File: config.mk
export PLATFORM = asap7
export DESIGN_NAME = axi_rd_qos_arbiter
export DESIGN_NICKNAME = d
export VERILOG_FILES = /design/src/rtl/axi_rd_qos_pkg.sv /design/src/rtl/axi_rd_qos_cnt.sv /design/src/rtl/axi_rd_qos_arbiter.sv
export SDC_FILE = /design/constraint.sdc
export NUM_CORES = 1
export LEC_CHECK = 0
export BUFFER_PORTS_ARGS = -buffer_cell BUFx2_ASAP7_75t_R
export CAP_MARGIN = 20
export CORE_MARGIN = 1.5
export CORE_UTILIZATION = 54
export CORNER = TC
export DETAILED_ROUTE_END_ITERATION = 10
export PLACE_DENSITY_LB_ADDON = 0.25
export SLEW_MARGIN = 20
export SYNTH_ARGS = -nofsm -noshare
export SYNTH_HDL_FRONTEND = slang
export SYNTH_SLANG_ARGS = --single-unit
File: constraint.sdc
# times in ps, capacitances in fF
create_clock -name clock -period 650 [get_ports clock]
set_input_delay 65 -clock clock [delete_from_list [all_inputs] [get_ports clock]]
set_output_delay 65 -clock clock [all_outputs]
set_load 1 [all_outputs]
File: src/rtl/axi_rd_qos_pkg.sv
// axi_rd_qos_pkg: shared types, default constants and the round-robin picker for the AR QoS arbiter
package axi_rd_qos_pkg;
  typedef enum logic {IDLE, HOLD} state_t;
  localparam int DEF_MAX_OUT = 4;
  localparam int DEF_WINDOW = 4096;
  localparam int DEF_BEAT_BUDGET = 1024;
  // Returns the first set bit of req at or after index last, wrapping.
  // Unused upper request bits are zero, so wrapping at 16 orders the
  // same as wrapping at the real master count.
  function automatic logic [3:0] rr_pick(input logic [15:0] req, input logic [3:0] last);
    logic [3:0] idx;
    rr_pick = last;
    for (int k = 15; k >= 0; k--) begin
      idx = last + 4'(k);
      if (req[idx]) rr_pick = idx;
    end
  endfunction
endpackage

File: src/rtl/axi_rd_qos_cnt.sv
// axi_rd_qos_cnt: per-master outstanding-read counter, beat budget and eligibility
// Ports: clock/reset; req = master AR valid; len = its arlen; inc = grant; dec = R last for this master;
// wrap = budget window wrap; cnt = outstanding bursts; eligible; underflow = R last seen at count 0.
// Budget logic present only when AXI_RD_QOS_BUDGET_EN is defined.
module axi_rd_qos_cnt
  import axi_rd_qos_pkg::*;
#(
  parameter int MAX_OUT = DEF_MAX_OUT,
  parameter int BEAT_BUDGET = DEF_BEAT_BUDGET,
  parameter int CNT_W = $clog2(MAX_OUT + 1)
) (
  input  logic             clock,
  input  logic             reset,
  input  logic             req,
  input  logic [7:0]       len,
  input  logic             inc,
  input  logic             dec,
  input  logic             wrap,
  output logic [CNT_W-1:0] cnt,
  output logic             eligible,
  output logic             underflow
);
  logic room;
  assign room = cnt < CNT_W'(MAX_OUT);
  assign underflow = dec & ~inc & (cnt == '0);
  always_ff @(posedge clock)
    if (reset) cnt <= '0;
    else if (inc & ~dec) cnt <= cnt + CNT_W'(1);
    else if (dec & ~inc & (cnt != '0)) cnt <= cnt - CNT_W'(1);
`ifdef AXI_RD_QOS_BUDGET_EN
  logic [15:0] budget;
  logic [16:0] need;
  assign need = 17'(len) + 17'd1;
  assign eligible = req & room & ({1'b0, budget} >= need);
  // A reload and a grant in the same cycle charge the grant against the fresh budget.
  always_ff @(posedge clock)
    if (reset) budget <= 16'(BEAT_BUDGET);
    else budget <= (wrap ? 16'(BEAT_BUDGET) : budget) - (inc ? need[15:0] : 16'd0);
`else
  logic unused;
  assign unused = ^{len, wrap, BEAT_BUDGET[0]};
  assign eligible = req & room;
`endif
endmodule

File: src/rtl/axi_rd_qos_arbiter.sv
// axi_rd_qos_arbiter: round-robin AR arbiter granting only masters under their outstanding/beat limits
// Ports: clock, reset (sync, active-high); s_ar* = packed per-master AR channels; m_ar* = registered AR to slave
// with m_arid = granted master; m_r* = R channel observation; outstanding = packed per-master counters;
// throttled = requesting but ineligible; err_underflow = sticky R-last-at-zero flag.
// Define AXI_RD_QOS_BUDGET_EN to add the per-window beat budget.
module axi_rd_qos_arbiter
  import axi_rd_qos_pkg::*;
#(
  parameter int N_MST = 4,
  parameter int ADDR_W = 32,
  parameter int MAX_OUT = DEF_MAX_OUT,
  parameter int WINDOW = DEF_WINDOW,
  parameter int BEAT_BUDGET = DEF_BEAT_BUDGET
) (
  input  logic                                   clock,
  input  logic                                   reset,
  input  logic [N_MST-1:0]                       s_arvalid,
  output logic [N_MST-1:0]                       s_arready,
  input  logic [N_MST*ADDR_W-1:0]                s_araddr,
  input  logic [N_MST*8-1:0]                     s_arlen,
  output logic                                   m_arvalid,
  input  logic                                   m_arready,
  output logic [ADDR_W-1:0]                      m_araddr,
  output logic [7:0]                             m_arlen,
  output logic [$clog2(N_MST)-1:0]               m_arid,
  input  logic                                   m_rvalid,
  input  logic                                   m_rready,
  input  logic                                   m_rlast,
  input  logic [$clog2(N_MST)-1:0]               m_rid,
  output logic [N_MST*$clog2(MAX_OUT+1)-1:0]     outstanding,
  output logic [N_MST-1:0]                       throttled,
  output logic                                   err_underflow
);
  localparam int ID_W = $clog2(N_MST);
  localparam int CNT_W = $clog2(MAX_OUT + 1);
  state_t state;
  logic [ID_W-1:0] ptr, g;
  logic [N_MST-1:0] eligible, uf;
  logic load, wrap;
  logic [ADDR_W-1:0] addr_a [N_MST];
  logic [7:0] len_a [N_MST];
  assign g = ID_W'(rr_pick(16'(eligible), 4'(ptr)));
  // The output register loads when empty or when its current AR is being accepted.
  assign load = ~reset & (|eligible) & ((state == IDLE) | m_arready);
  assign s_arready = load ? {{(N_MST-1){1'b0}}, 1'b1} << g : '0;
  assign throttled = s_arvalid & ~eligible;
  assign m_arvalid = state == HOLD;
  for (genvar i = 0; i < N_MST; i++) begin : g_mst
    assign addr_a[i] = s_araddr[i*ADDR_W +: ADDR_W];
    assign len_a[i] = s_arlen[i*8 +: 8];
    axi_rd_qos_cnt #(.MAX_OUT(MAX_OUT), .BEAT_BUDGET(BEAT_BUDGET)) u_cnt (
      .clock, .reset,
      .req(s_arvalid[i]),
      .len(len_a[i]),
      .inc(s_arready[i]),
      .dec(m_rvalid & m_rready & m_rlast & (m_rid == ID_W'(i))),
      .wrap,
      .cnt(outstanding[i*CNT_W +: CNT_W]),
      .eligible(eligible[i]),
      .underflow(uf[i])
    );
  end
`ifdef AXI_RD_QOS_BUDGET_EN
  logic [$clog2(WINDOW)-1:0] win;
  assign wrap = win == ($clog2(WINDOW))'(WINDOW - 1);
  always_ff @(posedge clock)
    if (reset) win <= '0;
    else win <= wrap ? '0 : win + ($clog2(WINDOW))'(1);
`else
  logic unused_win;
  assign unused_win = WINDOW[0];
  assign wrap = 1'b0;
`endif
  always_ff @(posedge clock)
    if (reset) begin
      state <= IDLE;
      ptr <= '0;
      m_araddr <= '0;
      m_arlen <= '0;
      m_arid <= '0;
      err_underflow <= 1'b0;
    end else begin
      state <= load ? HOLD : m_arready ? IDLE : state;
      err_underflow <= err_underflow | (|uf);
      if (load) begin
        ptr <= (g == ID_W'(N_MST - 1)) ? '0 : g + ID_W'(1);
        m_araddr <= addr_a[g];
        m_arlen <= len_a[g];
        m_arid <= g;
      end
    end
endmodule

==> impl_results.html, run 1 <==
<table>
<tr><th>Metric</th><th>Value</th></tr>
<tr><th colspan="2">Outcome</th></tr>
<tr><td>Run status</td><td>finished clean</td></tr>
<tr><th colspan="2">Clocking</th></tr>
<tr><td>Clock latency of the later-clocked register in the worst-skew pair</td><td>62 ps</td></tr>
<tr><td>Clock Tree Buf Depth</td><td>2</td></tr>
<tr><td>Clock-pin slew on the worst setup and hold paths</td><td>22 ps</td></tr>
<tr><td>Cts repair resizes</td><td>0</td></tr>
<tr><td>Clock Sink Count</td><td>58</td></tr>
<tr><td># hold bufs at CTS</td><td>0</td></tr>
<tr><td>Number of buffers created by CTS</td><td>9</td></tr>
<tr><td>Post CTS Setup Buffer Count</td><td>0</td></tr>
<tr><td>CTS tree</td><td>built</td></tr>
<tr><td>H-tree depth reported by CTS</td><td>3</td></tr>
<tr><td>CTS root buffer</td><td>BUFx4_ASAP7_75t_R</td></tr>
<tr><th colspan="2">Cells and area</th></tr>
<tr><td>Share of layout cells above drive strength 1</td><td>50.1%</td></tr>
<tr><td>Number of antenna diodes</td><td>0</td></tr>
<tr><td>Leading cell types in the layout, fill and taps excluded</td><td>BUFx2_ASAP7_75t_R, OA211x2_ASAP7_75t_R, INVx1_ASAP7_75t_R</td></tr>
<tr><td>Final standard cell area without fillers</td><td>88.0 sq um</td></tr>
<tr><td>Fill cell count</td><td>around 740</td></tr>
<tr><td>Area grow syn2layout</td><td>24.7%</td></tr>
<tr><td>Utilization after layout</td><td>69.8%</td></tr>
<tr><td>Most frequent standard cell in the layout excluding fill and tap cells</td><td>BUFx2_ASAP7_75t_R</td></tr>
<tr><td># nets final</td><td>between 900 and 1000</td></tr>
<tr><td>Sequential Area</td><td>around 17 sq um</td></tr>
<tr><td>Area of the multi-input gates</td><td>45.6 sq um</td></tr>
<tr><td>Filler-free cell count of the finished design</td><td>837</td></tr>
<tr><th colspan="2">Floorplanning</th></tr>
<tr><td>Effective utilization at floorplan</td><td>a little under three fifths</td></tr>
<tr><td>Die Area</td><td>208 sq um</td></tr>
<tr><td>Core footprint</td><td>126 sq um</td></tr>
<tr><td>Count of pins on the block boundary</td><td>236</td></tr>
<tr><td>Chip Height</td><td>14.4 um</td></tr>
<tr><td>Chip width</td><td>between 10 and 15 um</td></tr>
<tr><td>Number of placement rows</td><td>41</td></tr>
<tr><th colspan="2">GRT</th></tr>
<tr><td>M4 Use GR</td><td>4.06%</td></tr>
<tr><td>Global-route usage over all layers</td><td>11.6%</td></tr>
<tr><td>Largest net degree at the start of global routing</td><td>between 80 and 90</td></tr>
<tr><td>M2 capacity usage during global routing</td><td>approximately a quarter</td></tr>
<tr><td>Total grt overflow</td><td>0</td></tr>
<tr><td>Wire length of the first global-routing pass</td><td>3.20 mm</td></tr>
<tr><td>Grt M3 use</td><td>22.0%</td></tr>
<tr><td>Vias in the first global route</td><td>approximately 6300</td></tr>
<tr><td>Global routing's busiest layer</td><td>M2</td></tr>
<tr><th colspan="2">Timing</th></tr>
<tr><td>Slew at the pin closest to its max-slew limit</td><td>~220 ps</td></tr>
<tr><td>Final clock period utilization by the worst path</td><td>around four fifths</td></tr>
<tr><td>Count of final hold-check violations</td><td>0</td></tr>
<tr><td>Summed negative setup slack over all endpoints</td><td>0 ps</td></tr>
<tr><td>Setup-failing EPs final</td><td>0</td></tr>
<tr><td>Final hold slack</td><td>between 30 and 40 ps</td></tr>
<tr><td>Final worst path period need</td><td>519 ps</td></tr>
<tr><td>Worst clock skew</td><td>4.23 ps</td></tr>
<tr><td>Upper clock frequency limit</td><td>1930 MHz</td></tr>
<tr><td>Headroom to the max-slew limit</td><td>31.3%</td></tr>
<tr><td>Number of max-slew violations in the final report</td><td>0</td></tr>
<tr><td>RSZ-0062 raised after global routing</td><td>false</td></tr>
<tr><th colspan="2">Power and ir drop</th></tr>
<tr><td>Worst IR drop on VDD</td><td>roughly 1.7 mV</td></tr>
<tr><td>Lkg Pwr</td><td>just over 70 nW</td></tr>
<tr><td>Power density normalized to cell area</td><td>4960 nW/um^2</td></tr>
<tr><th colspan="2">Synthesis</th></tr>
<tr><td>Post-Synthesis Net Count</td><td>731</td></tr>
<tr><td>Top-area cell type share of the netlist area</td><td>24.0%</td></tr>
<tr><td>Count of cell types in the netlist</td><td>36</td></tr>
<tr><td>Synth area leaders</td><td>DFFHQNx1_ASAP7_75t_R, OA211x2_ASAP7_75t_R, AOI211x1_ASAP7_75t_R</td></tr>
<tr><td>Number of instances in the synthesized netlist</td><td>559</td></tr>
<tr><td>Avg Cell Area, Syn</td><td>0.126 sq um</td></tr>
<tr><td>Count of state elements after synthesis</td><td>58</td></tr>
<tr><td>Synthesized cell area</td><td>70.6 sq um</td></tr>
<tr><td>Share of synthesized flip-flops with an asynchronous set or reset</td><td>0%</td></tr>
<tr><td>Cell taking the most area after synthesis</td><td>DFFHQNx1_ASAP7_75t_R</td></tr>
<tr><td>Primary flip-flop cell chosen by synthesis mapping</td><td>DFFHQNx1_ASAP7_75t_R</td></tr>
<tr><td>Synth warn</td><td>1</td></tr>
<tr><td>Sequential element share of the synthesized area</td><td>a little under a quarter</td></tr>
<tr><th colspan="2">Detailed routing</th></tr>
<tr><td>Total via count after detailed routing</td><td>approximately 6600</td></tr>
<tr><td>DRC marker count from the first detailed-route iteration</td><td>283</td></tr>
<tr><td>Via density per instance</td><td>7.92</td></tr>
<tr><td>Remaining routing DRC violations</td><td>0</td></tr>
<tr><td>Final wirelength</td><td>2.05 mm</td></tr>
<tr><td>M4 wire length</td><td>226 um</td></tr>
<tr><td>Detail-routed net length per standard cell</td><td>2.45 um</td></tr>
<tr><td>Length of routed wiring on M2</td><td>653 um</td></tr>
<tr><td>Routed Antenna Nets</td><td>0</td></tr>
<tr><td>DR pass1 iterations</td><td>4</td></tr>
<tr><td>Routed length on M3</td><td>947 um</td></tr>
<tr><th colspan="2">Worst setup path</th></tr>
<tr><td>Setup slack of the worst register-to-register path</td><td>212 ps</td></tr>
<tr><td>Arr. time, crit path</td><td>454 ps</td></tr>
<tr><td>Critical path peak fanout</td><td>81</td></tr>
<tr><td>Start-to-end type of the worst setup path</td><td>flop to output pin</td></tr>
<tr><td>Worst path required time</td><td>585 ps</td></tr>
<tr><td>Depth of the worst register-to-register path</td><td>7</td></tr>
<tr><td>Category of the worst setup path launch point</td><td>flop</td></tr>
<tr><td>CP Capture Type</td><td>output pin</td></tr>
<tr><th colspan="2">Min path</th></tr>
<tr><td>Class of the most critical hold timing path</td><td>primary input to flop</td></tr>
<tr><td>Worst hold path stage count</td><td>2</td></tr>
<tr><th colspan="2">Placement</th></tr>
<tr><td>Placed Area</td><td>85.7 sq um</td></tr>
<tr><td>Number of port buffers</td><td>235</td></tr>
<tr><td>Placed insts</td><td>821</td></tr>
<tr><td>RePlAce Congestion</td><td>0.571</td></tr>
<tr><td>DPL Wire Length</td><td>approximately 1.5 mm</td></tr>
<tr><th colspan="2">Run</th></tr>
<tr><td>Number of max-cap violations</td><td>0</td></tr>
</table>
## cells by family (layout without fill, tap and decap cells)
| group | Yosys count | in the layout | share of synthesized area, % |
|---|---|---|---|
| compound gates | 299 | 299 | 54.2 |
| buf+inv | 128 | 324 | 11.5 |
| simple gates | 73 | 73 | 10.1 |
| flops | 58 | 58 | 24.0 |
| xor+xnor | 1 | 1 | 0.227 |
## worst paths after layout
path,startpoint,end
hold reg to reg,m_araddr[22]$_SDFFE_PP0P_,m_araddr[22]$_SDFFE_PP0P_
setup / recovery,g_mst[1].u_cnt.cnt[2]$_SDFFE_PP0P_,s_arready[0]
hold / removal,reset,g_mst[1].u_cnt.cnt[0]$_SDFFE_PP0P_
setup reg to reg,g_mst[2].u_cnt.cnt[2]$_SDFFE_PP0P_,g_mst[1].u_cnt.cnt[2]$_SDFFE_PP0P_
## report_power, final
| part | switching [mW] | leakage, nW | internal, mW |
|---|---|---|---|
| logic | 0.0988 | 56.3 | 0.0861 |
| registers | 0.0120 | 13.1 | 0.131 |
| clock network | 0.0412 | 3.13 | 0.0671 |
| total | 0.152 | 72.6 | 0.284 |
## area by class of cell
| type | count | share of cell area (%) |
|---|---|---|
| Clock buffer | 15 | 2.57 |
| Tap cell | 82 | 2.72 |
| Clock inverter | 1 | 0.0829 |
| Multi-Input combinational cell | 373 | 51.8 |
| Inverter | 65 | 3.23 |
| Sequential cell | 58 | 19.2 |
| Timing Repair Buffer | 243 | 20.4 |
## synthesized netlist by cell type, types with 3 or more instances
master,count
BUFx6f_ASAP7_75t_R,6
AND2x2_ASAP7_75t_R,13
OR2x2_ASAP7_75t_R,3
OA211x2_ASAP7_75t_R,84
OAI21x1_ASAP7_75t_R,3
AND4x1_ASAP7_75t_R,4
AOI221x1_ASAP7_75t_R,7
OA31x2_ASAP7_75t_R,4
NAND2x1_ASAP7_75t_R,10
AND3x1_ASAP7_75t_R,17
AO32x1_ASAP7_75t_R,3
BUFx2_ASAP7_75t_R,42
BUFx3_ASAP7_75t_R,14
INVx1_ASAP7_75t_R,65
OR4x1_ASAP7_75t_R,3
AND5x1_ASAP7_75t_R,4
OA21x2_ASAP7_75t_R,8
NOR2x1_ASAP7_75t_R,4
AOI211x1_ASAP7_75t_R,43
DFFHQNx1_ASAP7_75t_R,58
AO21x1_ASAP7_75t_R,49
OR3x1_ASAP7_75t_R,8
OAI22x1_ASAP7_75t_R,35
AOI21x1_ASAP7_75t_R,55
## flip-flops by register name (all words and copies together), names as in the netlist
name / flops
err_underflow: 1
g_mst.u_cnt.cnt: 12
m_araddr: 32
m_arid: 2
m_arlen: 8
m_arvalid: 1
ptr: 2
## worst max-delay path, stage by stage (launching register included)
cell,delay [ps]
DFFHQNx1_ASAP7_75t_R,72
NAND2x1_ASAP7_75t_R,41
AOI221x1_ASAP7_75t_R,34
BUFx3_ASAP7_75t_R,71
OA21x2_ASAP7_75t_R,67
OR3x1_ASAP7_75t_R,45
INVx1_ASAP7_75t_R,13
BUFx2_ASAP7_75t_R,20
## per-stage QoR
stage,power [mW],worst slack (ps)
finish,0.436,131
global route,0.450,114
CTS,0.437,147
detailed placement,0.331,210
global placement,0.329,216
floorplan,0.290,289
## metal layers
metal  share of wire, %  vias up
M1                    -     2488
M2                   32     3440
M3                   46      534
M4                   11      167
M5                   11        0
M6                    0        0
M7                    0        -
Note: power is estimated with default switching activity, not from simulation.
==> run 2, diff against run 1 <==
--- a/config.mk
+++ b/config.mk
@@ -8,7 +8,7 @@
 export BUFFER_PORTS_ARGS = -buffer_cell BUFx2_ASAP7_75t_R
 export CAP_MARGIN = 20
 export CORE_MARGIN = 1.5
-export CORE_UTILIZATION = 54
+export CORE_UTILIZATION = 45
 export CORNER = TC
 export DETAILED_ROUTE_END_ITERATION = 10
 export PLACE_DENSITY_LB_ADDON = 0.25
==> constraint.sdc (replaced) <==
# times in ps, capacitances in fF
create_clock -name clock -period 440 [get_ports clock]
set_input_delay 44 -clock clock [delete_from_list [all_inputs] [get_ports clock]]
set_output_delay 44 -clock clock [all_outputs]
set_load 1 [all_outputs]
==> run 2 against run 1 <==
Largest cell class unchanged. Clock skew down 0.52 ps. Die area rose by 16%. Design area grew 0.91%. Global-route usage shrank 1.4 points. Core utilization down 11 points. Combinational power up 48%. Worst hold slack got worse by 25 ps. Flip-flop and latch count unchanged. Via count is 1.2% higher. Power is 45% higher. Register-to-register slack got worse by 160 ps. Worst setup slack got worse by 110 ps. Critical endpoint is now s_arready[1].
==> impl_results.html, run 2 (synthesized netlist as in run 1, its figures left out) <==
<table>
<tr><th>Metric</th><th>Value</th></tr>
<tr><th colspan="2">Outcome</th></tr>
<tr><td>Run status</td><td>finished clean</td></tr>
<tr><th colspan="2">Placement</th></tr>
<tr><td>DPL Wire Length</td><td>1.60 mm (+3.4%)</td></tr>
<tr><td>RePlAce Congestion</td><td>0.572 (about the same)</td></tr>
<tr><td>Number of port buffers</td><td>235 (unchanged)</td></tr>
<tr><th colspan="2">GRT</th></tr>
<tr><td>Largest net degree at the start of global routing</td><td>60 (-27%)</td></tr>
<tr><td>Global-route usage over all layers</td><td>10.3% (-1.4 points)</td></tr>
<tr><td>Vias in the first global route</td><td>6216 (-1.9%)</td></tr>
<tr><td>Wire length of the first global-routing pass</td><td>3.24 mm (+1.2%)</td></tr>
<tr><td>Total grt overflow</td><td>0 (unchanged)</td></tr>
<tr><th colspan="2">Cells and area</th></tr>
<tr><td>Number of antenna diodes</td><td>0 (unchanged)</td></tr>
<tr><td># nets final</td><td>931 (+0.98%)</td></tr>
<tr><td>Largest registers</td><td>m_araddr (32), g_mst.u_cnt.cnt (12), m_arlen (8)</td></tr>
<tr><td>Fill cell count</td><td>846 (+14%)</td></tr>
<tr><td>Register bank with the most flops</td><td>m_araddr</td></tr>
<tr><td>Flip-flop count of the largest register after layout</td><td>32 (unchanged)</td></tr>
<tr><td>Leading cell types in the layout, fill and taps excluded</td><td>BUFx2_ASAP7_75t_R, OA211x2_ASAP7_75t_R, INVx1_ASAP7_75t_R</td></tr>
<tr><td>Share of layout cells above drive strength 1</td><td>50.7% (+0.59 points)</td></tr>
<tr><td>Area grow syn2layout</td><td>25.8%</td></tr>
<tr><td>Most frequent standard cell in the layout excluding fill and tap cells</td><td>BUFx2_ASAP7_75t_R</td></tr>
<tr><th colspan="2">Worst setup path</th></tr>
<tr><td>Start-to-end type of the worst setup path</td><td>flop to output pin</td></tr>
<tr><td>CP Capture Type</td><td>output pin</td></tr>
<tr><td>Worst path required time</td><td>396 ps (-189 ps)</td></tr>
<tr><td>Critical path peak fanout</td><td>33 (-59%)</td></tr>
<tr><td>Category of the worst setup path launch point</td><td>flop</td></tr>
<tr><td>Arr. time, crit path</td><td>378 ps (-76 ps)</td></tr>
<tr><th colspan="2">Floorplanning</th></tr>
<tr><td>Count of pins on the block boundary</td><td>236 (unchanged)</td></tr>
<tr><td>Number of placement rows</td><td>45 (+9.8%)</td></tr>
<tr><td>Die Area</td><td>241 sq um (+16%)</td></tr>
<tr><td>Core footprint</td><td>152 sq um (+20%)</td></tr>
<tr><td>Chip Height</td><td>15.5 um (+7.6%)</td></tr>
<tr><td>Chip width</td><td>15.5 um (+7.6%)</td></tr>
<tr><td>Effective utilization at floorplan</td><td>46.6% (-9.4 points)</td></tr>
<tr><th colspan="2">Power and ir drop</th></tr>
<tr><td>Worst IR drop on VDD</td><td>2.08 mV (+26%)</td></tr>
<tr><td>Power density normalized to cell area</td><td>7100 nW/um^2 (+43%)</td></tr>
<tr><td>Lkg Pwr</td><td>73.3 nW (+1.1%)</td></tr>
<tr><td>Final Total Pwr</td><td>0.631 mW (+45%)</td></tr>
<tr><th colspan="2">Clocking</th></tr>
<tr><td>CTS tree</td><td>built</td></tr>
<tr><td>Clock latency of the later-clocked register in the worst-skew pair</td><td>63 ps (about the same)</td></tr>
<tr><td>H-tree depth reported by CTS</td><td>3 (unchanged)</td></tr>
<tr><td>Clock Tree Buf Depth</td><td>2 (unchanged)</td></tr>
<tr><td># hold bufs at CTS</td><td>0 (unchanged)</td></tr>
<tr><td>Number of buffers created by CTS</td><td>9 (unchanged)</td></tr>
<tr><td>Clock Sink Count</td><td>58 (unchanged)</td></tr>
<tr><td>Clock-pin slew on the worst setup and hold paths</td><td>21 ps (about the same)</td></tr>
<tr><td>CTS root buffer</td><td>BUFx4_ASAP7_75t_R</td></tr>
<tr><th colspan="2">Detailed routing</th></tr>
<tr><td>DR pass1 iterations</td><td>4 (unchanged)</td></tr>
<tr><td>Detail-routed net length per standard cell</td><td>2.45 um (about the same)</td></tr>
<tr><td>Via density per instance</td><td>7.86 (-0.79%)</td></tr>
<tr><td>Final wirelength</td><td>2.09 mm (+2.1%)</td></tr>
<tr><td>Routed Antenna Nets</td><td>0 (unchanged)</td></tr>
<tr><td>Total via count after detailed routing</td><td>6710 (+1.2%)</td></tr>
<tr><td>DRC marker count from the first detailed-route iteration</td><td>174 (-39%)</td></tr>
<tr><td>Remaining routing DRC violations</td><td>0 (unchanged)</td></tr>
<tr><th colspan="2">Timing</th></tr>
<tr><td>Final clock period utilization by the worst path</td><td>95.8%</td></tr>
<tr><td>Setup-failing EPs final</td><td>0 (unchanged)</td></tr>
<tr><td>Upper clock frequency limit</td><td>about 2400 MHz</td></tr>
<tr><td>RSZ-0062 raised after global routing</td><td>false</td></tr>
<tr><td>Number of max-slew violations in the final report</td><td>0 (unchanged)</td></tr>
<tr><td>Worst clock skew</td><td>3.70 ps (-0.524 ps)</td></tr>
<tr><td>Count of final hold-check violations</td><td>0 (unchanged)</td></tr>
<tr><td>Summed negative setup slack over all endpoints</td><td>0 ps (unchanged)</td></tr>
<tr><td>Slew at the pin closest to its max-slew limit</td><td>151 ps (-68.6 ps)</td></tr>
<tr><td>Final worst path period need</td><td>422 ps</td></tr>
<tr><td>Headroom to the max-slew limit</td><td>52.8% (+21 points)</td></tr>
<tr><th colspan="2">Min path</th></tr>
<tr><td>Class of the most critical hold timing path</td><td>primary input to flop</td></tr>
<tr><th colspan="2">Run</th></tr>
<tr><td>Number of max-cap violations</td><td>0 (unchanged)</td></tr>
</table>
-- run 2: cell types whose count changed in the layout (fill, tap and decap cells not counted), sizes merged --
| cell | delta |
|---|---|
| BUF | +8 |
| INV | +1 |
-- run 2: area by class of cell --
| cell class | count | area [sq um] | share of cell area [%] |
|---|---|---|---|
| Tap cell | 90 | 2.62 | 2.96 |
| Inverter | 65 | 2.84 | 3.20 |
| Sequential cell | 58 | 16.9 | 19.0 |
| Timing Repair Buffer | 252 | 18.8 | 21.2 |
| Multi-Input combinational cell | 373 | 45.6 | 51.3 |
| Clock inverter | 2 | 0.146 | 0.164 |
| Clock buffer | 14 | 1.91 | 2.15 |
-- run 2: where the power goes --
part / total, mW / internal, mW / leakage (nW) / switching [mW]
Sequential: 0.212 / 0.193 / 13.1 / 0.0181
Clock: 0.145 / 0.0827 / 2.66 / 0.0624
Combinational: 0.274 / 0.128 / 57.5 / 0.146
Total: 0.631 / 0.404 / 73.3 / 0.226
-- run 2: repair_timing --
| item | 4_1_cts | 5_1_grt |
|---|---|---|
| gates resized for setup | 0 | 0 |
| setup buffers | 0 | 2 |
| hold endpoints to repair | 0 | 0 |
| endpoints found under the setup margin | 0 | 3 |
-- run 2: routing by layer --
layer | vias up | wire length (um) | global-route usage (%)
M1 | 2506 | - | -
M2 | 3470 | 731 | 22.2
M6 | 0 | 0 | 0
M7 | - | 0 | 0
M4 | 158 | 242 | 3.99
M3 | 576 | 962 | 19.5
M5 | 0 | 156 | 4.57
-- run 2: final timing paths --
kind                                      start                                  to  slack [ps]  cells after the start
min reg2reg           m_araddr[22]$_SDFFE_PP0P_           m_araddr[22]$_SDFFE_PP0P_          52                      1
max reg2reg  g_mst[1].u_cnt.cnt[2]$_SDFFE_PP0P_           m_araddr[25]$_SDFFE_PP0P_          55                      7
min                                       reset  g_mst[0].u_cnt.cnt[0]$_SDFFE_PP0P_           7                      2
max          g_mst[1].u_cnt.cnt[2]$_SDFFE_PP0P_                        s_arready[1]          18                      7
-- run 2: stage by stage --
stage | std cells | hold slack [ps] | setup WS [ps] | util, % | cell area, sq um
after floorplan | 559 | 50.7 | 100 | - | 70.6
after global placement | 836 | 51.8 | 59.1 | 57.1 | 86.6
after detailed placement | 836 | 52.4 | 47.9 | 57.1 | 86.6
after CTS | 852 | 5.47 | 1.71 | 58.5 | 88.6
after global routing | 854 | 4.77 | 3.85 | 58.6 | 88.8
final | 854 | 6.81 | 18.3 | 58.6 | 88.8
-- run 2: critical path, cell delays in order, from the launching register on --
cell and delay (ps):
DFFHQNx1_ASAP7_75t_R 72, NAND2x1_ASAP7_75t_R 41, AOI221x1_ASAP7_75t_R 54, OAI21x1_ASAP7_75t_R 37
BUFx6f_ASAP7_75t_R 39, OR3x1_ASAP7_75t_R 31, INVx1_ASAP7_75t_R 9, BUFx2_ASAP7_75t_R 19
